<file path="src/rtl/shifter_left_sequencer.sv">
// Multi-cycle left shifter: a request is shifted by STEP bits per cycle while
// enough distance remains, then by single bits, with a chosen pad bit filling vacated LSBs.
module shifter_left_sequencer #(
    parameter int WIDTH = 8,
    parameter int STEP = 4,
    localparam int AMOUNT_WIDTH = $clog2(WIDTH) + 1
) (
    input  logic                    clock,
    input  logic                    reset,
    input  logic                    in_valid,
    output logic                    in_ready,
    input  logic [WIDTH-1:0]        in_data,
    input  logic [AMOUNT_WIDTH-1:0] in_amount,
    input  logic                    in_pad,
    output logic                    out_valid,
    input  logic                    out_ready,
    output logic [WIDTH-1:0]        out_data,
    output logic                    busy
);

    typedef enum logic [1:0] {
        IDLE,
        BUSY,
        DONE
    } state_t;

    localparam logic [AMOUNT_WIDTH-1:0] STEP_AMT  = AMOUNT_WIDTH'(STEP);
    localparam logic [AMOUNT_WIDTH-1:0] WIDTH_AMT = AMOUNT_WIDTH'(WIDTH);
    localparam logic [AMOUNT_WIDTH-1:0] ONE_AMT   = AMOUNT_WIDTH'(1);

    state_t                  state_q, state_d;
    logic [WIDTH-1:0]        data_q, data_d;
    logic [AMOUNT_WIDTH-1:0] remaining_q, remaining_d;
    logic                    pad_q, pad_d;

    always_ff @(posedge clock) begin
        if (reset) begin
            state_q     <= IDLE;
            data_q      <= '0;
            remaining_q <= '0;
            pad_q       <= 1'b0;
        end else begin
            state_q     <= state_d;
            data_q      <= data_d;
            remaining_q <= remaining_d;
            pad_q       <= pad_d;
        end
    end

    // Zero and out-of-range amounts resolve at acceptance; the rest walk through BUSY.
    always_comb begin
        state_d     = state_q;
        data_d      = data_q;
        remaining_d = remaining_q;
        pad_d       = pad_q;

        case (state_q)
            IDLE: begin
                if (in_valid) begin
                    pad_d = in_pad;
                    if (in_amount == '0) begin
                        data_d      = in_data;
                        remaining_d = '0;
                        state_d     = DONE;
                    end else if (in_amount >= WIDTH_AMT) begin
                        data_d      = {WIDTH{in_pad}};
                        remaining_d = '0;
                        state_d     = DONE;
                    end else begin
                        data_d      = in_data;
                        remaining_d = in_amount;
                        state_d     = BUSY;
                    end
                end
            end

            BUSY: begin
                if (remaining_q == '0) begin
                    state_d = DONE;
                end else begin
                    if (remaining_q >= STEP_AMT) begin
                        data_d      = {data_q[WIDTH-STEP-1:0], {STEP{pad_q}}};
                        remaining_d = remaining_q - STEP_AMT;
                    end else begin
                        data_d      = {data_q[WIDTH-2:0], pad_q};
                        remaining_d = remaining_q - ONE_AMT;
                    end
                    if (remaining_d == '0) begin
                        state_d = DONE;
                    end
                end
            end

            DONE: begin
                if (out_ready) begin
                    state_d = IDLE;
                end
            end

            default: begin
                state_d = IDLE;
            end
        endcase
    end

    assign in_ready  = (state_q == IDLE);
    assign out_valid = (state_q == DONE);
    assign busy      = (state_q != IDLE);
    assign out_data  = data_q;

endmodule

</file>
<file path="config.mk">
export PLATFORM = asap7
export DESIGN_NAME = shifter_left_sequencer
export DESIGN_NICKNAME = d
export VERILOG_FILES = /design/src/rtl/shifter_left_sequencer.sv
export SDC_FILE = /design/constraint.sdc
export NUM_CORES = 1
export LEC_CHECK = 0
export ABC_CLOCK_PERIOD_IN_PS = 150
export BUFFER_PORTS_ARGS = -buffer_cell BUFx2_ASAP7_75t_R
export CORE_ASPECT_RATIO = 1.4
export CORE_MARGIN = 0.75
export CORE_UTILIZATION = 45
export CORNER = BC
export DETAILED_ROUTE_END_ITERATION = 7
export GPL_TIMING_DRIVEN = 0
export PLACE_DENSITY = 0.73
export RECOVER_POWER = 100
export SLEW_MARGIN = 20
export SYNTH_ARGS = -nofsm -noshare
export SYNTH_HDL_FRONTEND = slang
export SYNTH_SLANG_ARGS = --single-unit
</file>
<file path="constraint.sdc">
# times in ps, capacitances in fF
create_clock -name clock -period 150 [get_ports clock]
set_input_delay 30 -clock clock [delete_from_list [all_inputs] [get_ports clock]]
set_output_delay 30 -clock clock [all_outputs]
set_load 2 [all_outputs]
</file>
==> Word-level counts from Yosys, hierarchy flattened <==
Cells that the tools add are included.
{ "word_totals": {"reg_bits": 15, "wordCells": 44} }
{ "classes": {"n_reduce_logical": 9, "n_eq_ne": 6, "add_sub_neg": 2, "mux": 21, "n_lt_le_gt_ge": 2} }
{ "ops": {"columns": ["cell", "n"], "rows": [
  ["$mux 8", 5],
  ["$mux 4", 7],
  ["$pmux 8 s2", 1],
  ["$logic_not 4->1", 3],
  ["$mux 2", 6],
  ["$pmux 4 s2", 1],
  ["$pmux 2 s3", 1],
  ["$reduce_and 3->1", 2],
  ["$ge 4x3->1 const B", 1],
  ["$ge 4x4->1 const B", 1],
  ["$ne 2x2->1 const B", 2],
  ["$reduce_bool 2->1", 2],
  ["$sub 4x1->4 const B", 1],
  ["$sub 4x3->4 const B", 1],
  ["$ne 3x3->1 const B", 1],
  ["$eq 2x1->1 const B", 1],
  ["$eq 2x2->1 const B", 1],
  ["$logic_not 2->1", 1],
  ["$ne 2x1->1 const B", 1],
  ["$reduce_and 2->1", 1]
]} }

==> Depth between registers and ports, before layout <==
Gate-level depths: netlist of run 1.
{ "logic_depth": {"depth_word": 8, "ltp_mapped": 7, "mapped_depth_nobuf": 4} }

==> Least setup slack after synthesis of run 1 <==
OpenSTA, ideal clock, no wires.
{ "synth_path": {"path_kind": "reg-to-reg", "from": "reg remaining_q[2]", "to": "reg data_q[6], in the netlist out_data[6]", "arrival_ps": 156.7, "stages_incl_launch_ff": 7, "setup_ps": 10.1, "path_buffers": 2, "path_slack_ps": -16.8, "period_less_slack_ps": 166.8, "required_time_ps": 139.9, "path_cell_list": "DFFHQNx1 > AND4x1 > OA31x2 > BUFx6f > BUFx6f > NAND2x1 > OA211x2"} }
{ "synth_between": {"elab_chain_cells": 4, "word_cells_on_any_way": 7, "cone_classes": "order compare (1); eq/ne (1); mux (3); reduce/logical (2)"} }
{ "synth_rtl": {"columns": ["item", "line_no", "rtl"], "rows": [
  ["start, declared", "33", "logic [AMOUNT_WIDTH-1:0] remaining_q, remaining_d;"],
  ["start signal, assigned", "45", "remaining_q <= remaining_d;"],
  ["$ge 4x3->1", "81", "if (remaining_q >= STEP_AMT) begin"],
  ["$mux 8", "81", null],
  ["$mux 8", "78", "if (remaining_q == '0) begin"],
  ["$pmux 8 s2", "57", "case (state_q)"],
  ["end signal, assigned", "44", "data_q <= data_d;"],
  ["end, declared", "32", "logic [WIDTH-1:0] data_q, data_d;"]
]} }
Several ways; a longest one is shown, not always the timed one. The select of a mux whose other input is x is not followed.
A chain may end at the register's enable or synchronous reset.

==> Worst setup path in the final report of run 1 <==
{ "layout_path": {"from": "reg state_q[1]", "to": "out in_ready"} }
{ "layout_between": {"elab_chain_cells": 1} }
{ "layout_rtl": {"columns": ["item", "line_no", "rtl"], "rows": [
  ["start, declared", "31", "state_t state_q, state_d;"],
  ["start signal, assigned", "43", "state_q <= state_d;"],
  ["$logic_not 2->1", "106", "assign in_ready = (state_q == IDLE);"],
  ["end, declared", "11", "output logic in_ready,"]
]} }
Every way passes these cells.

==> reports/metrics.csv, run 1 <==
metric,value,unit
average size of a mapped cell,0.1229,um^2
final setup TNS,-174.4,ps
via count,1378,
Post-synth top cells,"DFFHQNx1, INVx1, AND3x1, NAND2x1, OA211x2",
Critical Path End,in_ready,
wire per inst,1.658,um
TritonCTS clock tree,built,
top post-synthesis cells by area,"DFFHQNx1, OA211x2, AO221x1",
synthesized area,15.37,um^2
crit path DAT,136,ps
Site Rows,25,
I/O Buffers,27,
total track usage,8.402,%
final net count,190,
Crit. Startpoint,state_q[1]$_SDFFE_PP0P_,
Rel. slew slack,79.16,%
Multi-input gate area,9.667,um^2
fin. max-slew vios,0,
Design Power,0.0004923,W
"Top FF cell, synth",DFFHQNx1,
area grow syn2layout,42.70,%
"flops & latches, synth",15,
core area,33.17,um^2
routability congestion estimate,0.5168,
initial core utilization,46.33,%
worst vdd ir,7.644,mV
DP HPWL,251.7,um
Initial DRT Pass Iterations,4,
WP data required,120,ps
layout cell share with drive strength beyond 1,51.74,%
pin count of the biggest net entering global routing,11,
# IOs,28,
Synth cell types,23,
H-tree levels,1,
register area share after synthesis,28.46,%
fmax,6033,MHz
die boundary width,6.438,um
post-route ant nets,0,
Setup Skew,2.451,ps
WHS,3.191,ps
R2R setup slack,-14,ps
cts bufs inserted,3,
Placed Cells,202,
Power Dens Cells,22450,nW/um^2
Mapped Nets,142,
Hold Path Class,primary input to register,
number of fill cells in the layout,180,
Yosys warning count,1,
crit path time final,165.8,ps
die area,54.16,um^2
CTS Buffer Depth,2,
RSZ-0062 raised after global routing,true,
Slew @ Worst Pin,66.70,ps
grt ovf,0,
residual DRC count,0,
Root Buffer,BUFx2,
period utilization,110.5,%
Reg area,4.374,um^2
Post-Layout Cell Count,222,
Final setup viols,15,
max-capacitance violation count,0,
post-synth top area cell,DFFHQNx1,
"Async S/R FF share, synth",0,%
Synth top area share,28.46,%
"Reg clk slew, reported paths",22,ps
Worst Setup Start Kind,register,
Crit Path Category,register to output pin,
"Hold Violations, Final",0,
R2R depth,7,
run status,"finished, violations left",
number of global-route vias before repair,1295,
antenna cells,0,
Worst R2R End,out_data[6]$_SDFFE_PP0P_,
final wirelength,368,um
R2R Path Start,state_q[1]$_SDFFE_PP0P_,
initial drt markers,24,
leakage,14.92,nW
chip height,8.413,um
first-pass GRT wire length,572,um
final worst slack,-15.75,ps
clock sink count,15,
Crit Path Max Fanout,7,
failing checks,setup timing,
CTS Hold Buffers Added,0,
Mapped Cells,125,
crit end category,output pin,
worst-skew pair later-pin latency,33,ps
Avg Vias per Cell,6.207,
power by group:
part	switching, W	internal [W]
Combinational	0.0000973	0.000125
Clock	0.0000524	0.0000357
Sequential	0.0000133	0.000169
cells in the final DEF (no fill, tap or decap):
| master | instances |
|---|---|
| AND2x2 | 1 |
| AND2x4 | 3 |
| AND3x1 | 11 |
| AND3x4 | 1 |
| AND4x1 | 2 |
| AO21x1 | 4 |
| AO221x1 | 8 |
| AO32x1 | 1 |
| AOI211x1 | 2 |
| AOI21x1 | 8 |
| AOI221x1 | 1 |
| BUFx12f | 3 |
| BUFx2 | 33 |
| BUFx3 | 11 |
| BUFx6f | 11 |
| DFFHQNx1 | 15 |
| INVx1 | 14 |
| INVx2 | 1 |
| NAND2x1 | 10 |
| NAND2x2 | 2 |
| NAND3x2 | 1 |
| NOR2x1 | 2 |
| OA211x2 | 11 |
| OA21x2 | 10 |
| OA31x2 | 1 |
| OAI21x1 | 2 |
| OR3x1 | 3 |
timing repair:
item                                    4_1_cts  5_1_grt
setup buffers                                14        2
gates cloned                                  1        0
pin swaps                                     6        4
resized for setup                            18       11
endpoints found under the setup margin       15       16
per-layer routing:
layer	vias to the layer above	GRT usage [%]	wire [um]
M3	105	19.46	207
M7	-	0	0
M5	0	3.094	12
M6	0	0	0
M4	18	2.101	36
M2	712	15.59	112
M1	543	-	-
per-stage QoR:
step / utilization (%) / cell area [um^2] / worst slack, ps
2_1_floorplan: - / 15.48 / -16.72
3_3_place_gp: 57.01 / 18.91 / -24.45
3_5_place_dp: 57.01 / 18.91 / -25.38
4_1_cts: 64.26 / 21.32 / -12.54
5_1_grt: 66.11 / 21.93 / -20.29
6_report: 66.11 / 21.93 / -15.75
critical path, cell delays in order, from the launching register on:
cell and delay, ps:
DFFHQNx1 40, BUFx6f 18, BUFx12f 14, NAND2x2 8
INVx1 6, BUFx3 13
layout make-up:
cell class / count / share of cell area (%)
Multi-Input combinational cell: 84 / 44.08
Inverter: 15 / 3.059
Clock buffer: 4 / 1.330
Buffer: 10 / 6.117
Tap cell: 50 / 6.649
Sequential cell: 15 / 19.95
Timing Repair Buffer: 44 / 18.82
worst min-delay path by stage:
stage          slack, ps  cells after the start                       to  start
2_1_floorplan         25                      1  state_q[1]$_SDFFE_PP0P_  reset
3_3_place_gp          41                      2  state_q[1]$_SDFFE_PP0P_  reset
3_5_place_dp          41                      2  state_q[1]$_SDFFE_PP0P_  reset
4_1_cts                4                      2  state_q[1]$_SDFFE_PP0P_  reset
5_1_grt                3                      2  state_q[1]$_SDFFE_PP0P_  reset
6_report               3                      2  state_q[1]$_SDFFE_PP0P_  reset
cells by family after synthesis:
kind of cell	count (synthesis)	share of synthesized area [%]
AO/OA/AOI/OAI	48	38.24
buffers and inverters	26	11.29
flip-flops	15	28.46
AND/OR/NAND/NOR	36	22.01
flip-flops by register name, summed over array words and instances, names as in the netlist:
register     count
out_data         8
remaining_q      4
pad_q            1
state_q          2
(Power assumes the default switching activity.)
==> run 2: changes to the inputs <==
--- a/config.mk
+++ b/config.mk
@@ -7,7 +7,7 @@
 export LEC_CHECK = 0
 export ABC_CLOCK_PERIOD_IN_PS = 150
 export BUFFER_PORTS_ARGS = -buffer_cell BUFx2_ASAP7_75t_R
-export CORE_ASPECT_RATIO = 1.4
+export CORE_ASPECT_RATIO = 0.6
 export CORE_MARGIN = 0.75
 export CORE_UTILIZATION = 45
 export CORNER = BC
==> run 2 against run 1 <==
Compared with the run above:
- largest cell class unchanged
- utilization down 1.7 points
- sequential power about the same
- routed wire length down 3.8%
- combinational power down 3%
- critical endpoint is now out_data[1]$_SDFFE_PP0P_
- worst setup slack worse by 1.2 ps
- critical path depth up 1
- the flow still finishes with violations (setup timing)
- power up 6.7%
- cell count down 9.0%
==> reports/metrics.csv, run 2 (same netlist as run 1, synthesis figures left out) <==
metric,value,unit
CP max stage cell,DFFHQNx1,
first-pass GRT wire length,534,um
crit path DAT,200,ps
post-route ant nets,0,
failing checks,setup timing,
TritonCTS clock tree,built,
antenna cells,0,
final setup TNS,-184.0,ps
worst vdd ir,5.595,mV
total track usage,8.205,%
Crit Path Category,register to register,
Power Dens Cells,25140,nW/um^2
RSZ-0062 raised after global routing,true,
Root Buffer,BUFx2,
number of global-route vias before repair,1207,
grt ovf,0,
residual DRC count,0,
critical-path cell list,"AND4x1, OA31x2, BUFx6f, BUFx3, NAND2x1, OA211x2",
Final setup viols,15,
fin. max-slew vios,0,
Initial DRT Pass Iterations,2,
most frequent cells in the layout,"BUFx2, DFFHQNx1, INVx1",
crit path buf inv count,2,
Design Power,0.0005253,W
period utilization,111.3,%
"most common cell after layout, fill and taps aside",BUFx2,
fmax,5992,MHz
layout cell share with drive strength beyond 1,50.59,%
chip height,6.026,um
Slew @ Worst Pin,65.94,ps
Post-Layout Cell Count,202,
Placed Cells,184,
CTS Hold Buffers Added,0,
CTS Buffer Depth,2,
routability congestion estimate,0.5084,
"Hold Violations, Final",0,
die area,54.50,um^2
initial drt markers,23,
via count,1372,
final core utilization,64.43,%
wire per inst,1.752,um
dpl ws,-26.66,ps
R2R setup slack,-17,ps
Crit Path Max Fanout,5,
worst-skew pair later-pin latency,34,ps
crit path time final,166.9,ps
die boundary width,9.044,um
Setup Skew,3.428,ps
number of fill cells in the layout,175,
H-tree levels,1,
largest stage delay on the critical path,49,ps
Avg Vias per Cell,6.792,
Worst Setup Start Kind,register,
"delay-heaviest family, CP",compound AO/OA/AOI/OAI gates,
core area,32.43,um^2
Rel. slew slack,79.39,%
final net count,188,
area grow syn2layout,35.96,%
crit end category,register,
initial core utilization,47.39,%
# IOs,28,
cts bufs inserted,3,
final wirelength,354,um
leakage,13.73,nW
Largest register FFs,8,
DP HPWL,251.7,um
final worst slack,-16.90,ps
Site Rows,16,
"Reg clk slew, reported paths",24,ps
run status,"finished, violations left",
Hold Path Class,primary input to register,
WP data required,183,ps
max-capacitance violation count,0,
pin count of the biggest net entering global routing,11,
clock sink count,15,
I/O Buffers,27,
-- run 2: changes by cell type in the layout (fill, tap and decap cells not counted), sizes merged --
cell,delta
BUF,-2
-- run 2: worst paths after layout --
check,from,to,cells after the start
setup / recovery,remaining_q[2]$_SDFFE_PP0P_,out_data[1]$_SDFFE_PP0P_,6
hold / removal,reset,state_q[1]$_SDFFE_PP0P_,2
setup reg to reg,remaining_q[2]$_SDFFE_PP0P_,out_data[1]$_SDFFE_PP0P_,6
hold reg to reg,out_data[7]$_SDFFE_PP0P_,out_data[7]$_SDFFE_PP0P_,2
-- run 2: cell type report --
class / count / area (um^2) / share of cell area, %
timing repair buffer: 41 / 3.470 / 16.61
multi-input combinational: 84 / 9.492 / 45.43
tap: 32 / 0.9331 / 4.466
inverter: 15 / 0.6998 / 3.350
clock buffer: 4 / 0.4520 / 2.163
buffer: 11 / 1.473 / 7.048
sequential: 15 / 4.374 / 20.94
-- run 2: where the power goes --
group          switching, W  total [W]  internal, W  leakage, nW
Clock             0.0000562   0.000128    0.0000719        0.359
Combinational     0.0000947   0.000215     0.000120         10.9
Sequential        0.0000136   0.000182     0.000169         2.43
-- run 2: through the flow --
step	area [um^2]	hold WS [ps]
after floorplan	15.48	24.73
after global placement	18.39	39.49
after detailed placement	18.39	39.72
after CTS	20.14	1.896
after global routing	20.89	0.7716
final	20.89	0.9114
-- run 2: metal layers --
layer  track usage [%]  up-vias  routed length, um
M7                   0        -                  0
M6                   0        0                  0
M5               2.119        0                 10
M4               4.189       19                 44
M3               14.16      105                149
M2               19.79      709                149
M1                   -      539                  -
-- run 2: repair_timing --
action,CTS,global route
pin swaps,4,2
cloned,0,2
setup buffers,8,4
resized for setup,16,5
endpoints found under the setup margin,15,15
==> run 3: changes to the inputs <==
--- a/config.mk
+++ b/config.mk
@@ -5,7 +5,7 @@
 export SDC_FILE = /design/constraint.sdc
 export NUM_CORES = 1
 export LEC_CHECK = 0
-export ABC_CLOCK_PERIOD_IN_PS = 150
+export ABC_CLOCK_PERIOD_IN_PS = 213
 export BUFFER_PORTS_ARGS = -buffer_cell BUFx2_ASAP7_75t_R
 export CORE_ASPECT_RATIO = 0.6
 export CORE_MARGIN = 0.75
@@ -13,7 +13,7 @@
 export CORNER = BC
 export DETAILED_ROUTE_END_ITERATION = 7
 export GPL_TIMING_DRIVEN = 0
-export PLACE_DENSITY = 0.73
+export PLACE_DENSITY = 0.71
 export RECOVER_POWER = 100
 export SLEW_MARGIN = 20
 export SYNTH_ARGS = -nofsm -noshare
==> constraint.sdc (replaced) <==
# times in ps, capacitances in fF
create_clock -name clock -period 213 [get_ports clock]
set_input_delay 42.6 -clock clock [delete_from_list [all_inputs] [get_ports clock]]
set_output_delay 42.6 -clock clock [all_outputs]
set_load 2 [all_outputs]
==> run 3 against run 2 <==
Compared with the run above:
- sequential power is 29% lower
- final area down 12%
- combinational power decreased by 45%
- critical endpoint is now in_ready
- the flow now finishes without violations
- utilization down 7.6 points
- register-to-register slack gained 33 ps
==> reports/metrics.csv, run 3 (same netlist as run 1, synthesis figures left out) <==
metric,value,unit
run status,finished clean,
final net count,174,
Hold Path Class,primary input to register,
Post-Layout Cell Count,188,
routability congestion estimate,0.5312,
chip height,6.026,um
Multi-input gate area,9.127,um^2
worst vdd ir,4.470,mV
wire per inst,1.755,um
H-tree levels,1,
pin count of the biggest net entering global routing,11,
RSZ-0062 raised after global routing,false,
initial core utilization,47.39,%
layout cell share with drive strength beyond 1,43.59,%
CTS Buffer Depth,2,
Reg area,4.374,um^2
Final setup viols,0,
"Reg clk slew, reported paths",21,ps
clock sink count,15,
via count,1295,
WP data required,170,ps
# IOs,28,
Crit Path Category,register to output pin,
final wirelength,330,um
fmax,5035,MHz
crit path time final,198.6,ps
"delay-heaviest family, CP",buffers and inverters,
crit end category,output pin,
"most common cell after layout, fill and taps aside",BUFx2,
max-capacitance violation count,0,
first-pass GRT wire length,540,um
Site Rows,16,
Largest register FFs,8,
CP max stage cell,DFFHQNx1,
post-route ant nets,0,
critical-path cell list,"BUFx4f, BUFx2, NAND2x1, INVx1, BUFx2",
DP HPWL,256,um
TritonCTS clock tree,built,
largest stage delay on the critical path,39,ps
number of fill cells in the layout,177,
initial drt markers,41,
period utilization,93.24,%
antenna cells,0,
Crit Path Max Fanout,10,
crit path buf inv count,4,
Avg Vias per Cell,6.888,
postcts setup bufs,0,
most frequent cells in the layout,"BUFx2, INVx1, DFFHQNx1",
core area,32.43,um^2
crit path DAT,156,ps
post-CTS sizing,0,
Slew @ Worst Pin,64.86,ps
Power Dens Cells,18300,nW/um^2
Worst Setup Start Kind,register,
die boundary width,9.044,um
worst-skew pair later-pin latency,33,ps
number of global-route vias before repair,1203,
grt ovf,0,
die area,54.50,um^2
Setup Skew,2.630,ps
Root Buffer,BUFx2,
fin. max-slew vios,0,
residual DRC count,0,
leakage,10.71,nW
area grow syn2layout,20.02,%
Initial DRT Pass Iterations,2,
"Hold Violations, Final",0,
cts bufs inserted,3,
I/O Buffers,27,
CTS Hold Buffers Added,0,
Rel. slew slack,79.73,%
Placed Cells,184,
final setup TNS,0,ps
total track usage,8.191,%
Most common cell on crit path,BUFx2,
run 3: changes by cell type in the layout (fill, tap and decap cells not counted), sizes merged:
cell / delta
BUF: -14
run 3: worst paths after layout:
kind                                     from                          end  slack [ps]  depth (start not counted)
setup / recovery      state_q[1]$_SDFFE_PP0P_                     in_ready          14                          5
hold / removal                          reset      state_q[1]$_SDFFE_PP0P_          15                          2
setup reg to reg      state_q[1]$_SDFFE_PP0P_  remaining_q[2]$_SDFFE_PP0P_          16                          7
hold reg to reg   remaining_q[1]$_SDFFE_PP0P_  remaining_q[1]$_SDFFE_PP0P_          57                          2
run 3: layer usage:
layer  global-route usage (%)  wire [um]
M7                          0          0
M6                          0          0
M5                      2.627         15
M4                      4.500         43
M3                      13.72        140
M2                      19.51        130
run 3: area by class of cell:
cell class | instances | share of cell area (%)
multi-input combinational | 84 | 49.49
sequential | 15 | 23.72
timing repair buffer | 27 | 10.67
buffer | 11 | 5.059
tap | 32 | 5.059
inverter | 15 | 3.557
clock buffer | 4 | 2.451
run 3: stage by stage:
step                cell area [um^2]  total power [W]  hold WS (ps)  worst slack (ps)  utilization [%]
finish                         18.44        0.0003376         15.07             14.40            56.88
CTS                            18.72        0.0003416         14.80             12.70            57.73
global route                   18.44        0.0003478         13.63             7.816            56.88
floorplan                      15.37        0.0002287         37.33             46.22                -
detailed placement             18.27        0.0002554         52.50             32.14            56.34
global placement               18.27        0.0002547         52.02             32.59            56.34
run 3: power breakdown:
group,internal (W),leakage [nW],total (W),switching [W]
Sequential,0.000119,2.43,0.000129,0.00000980
Clock,0.0000507,0.359,0.0000900,0.0000393
Combinational,0.0000603,7.92,0.000119,0.0000587
Total,0.000230,10.7,0.000338,0.000108
run 3: worst register-to-register path, stage by stage (launching register included):
cell,delay (ps)
DFFHQNx1,40
BUFx4f,18
NAND3x1,17
OA31x2,25
BUFx2,26
BUFx2,31
NAND2x1,12
AND4x1,22
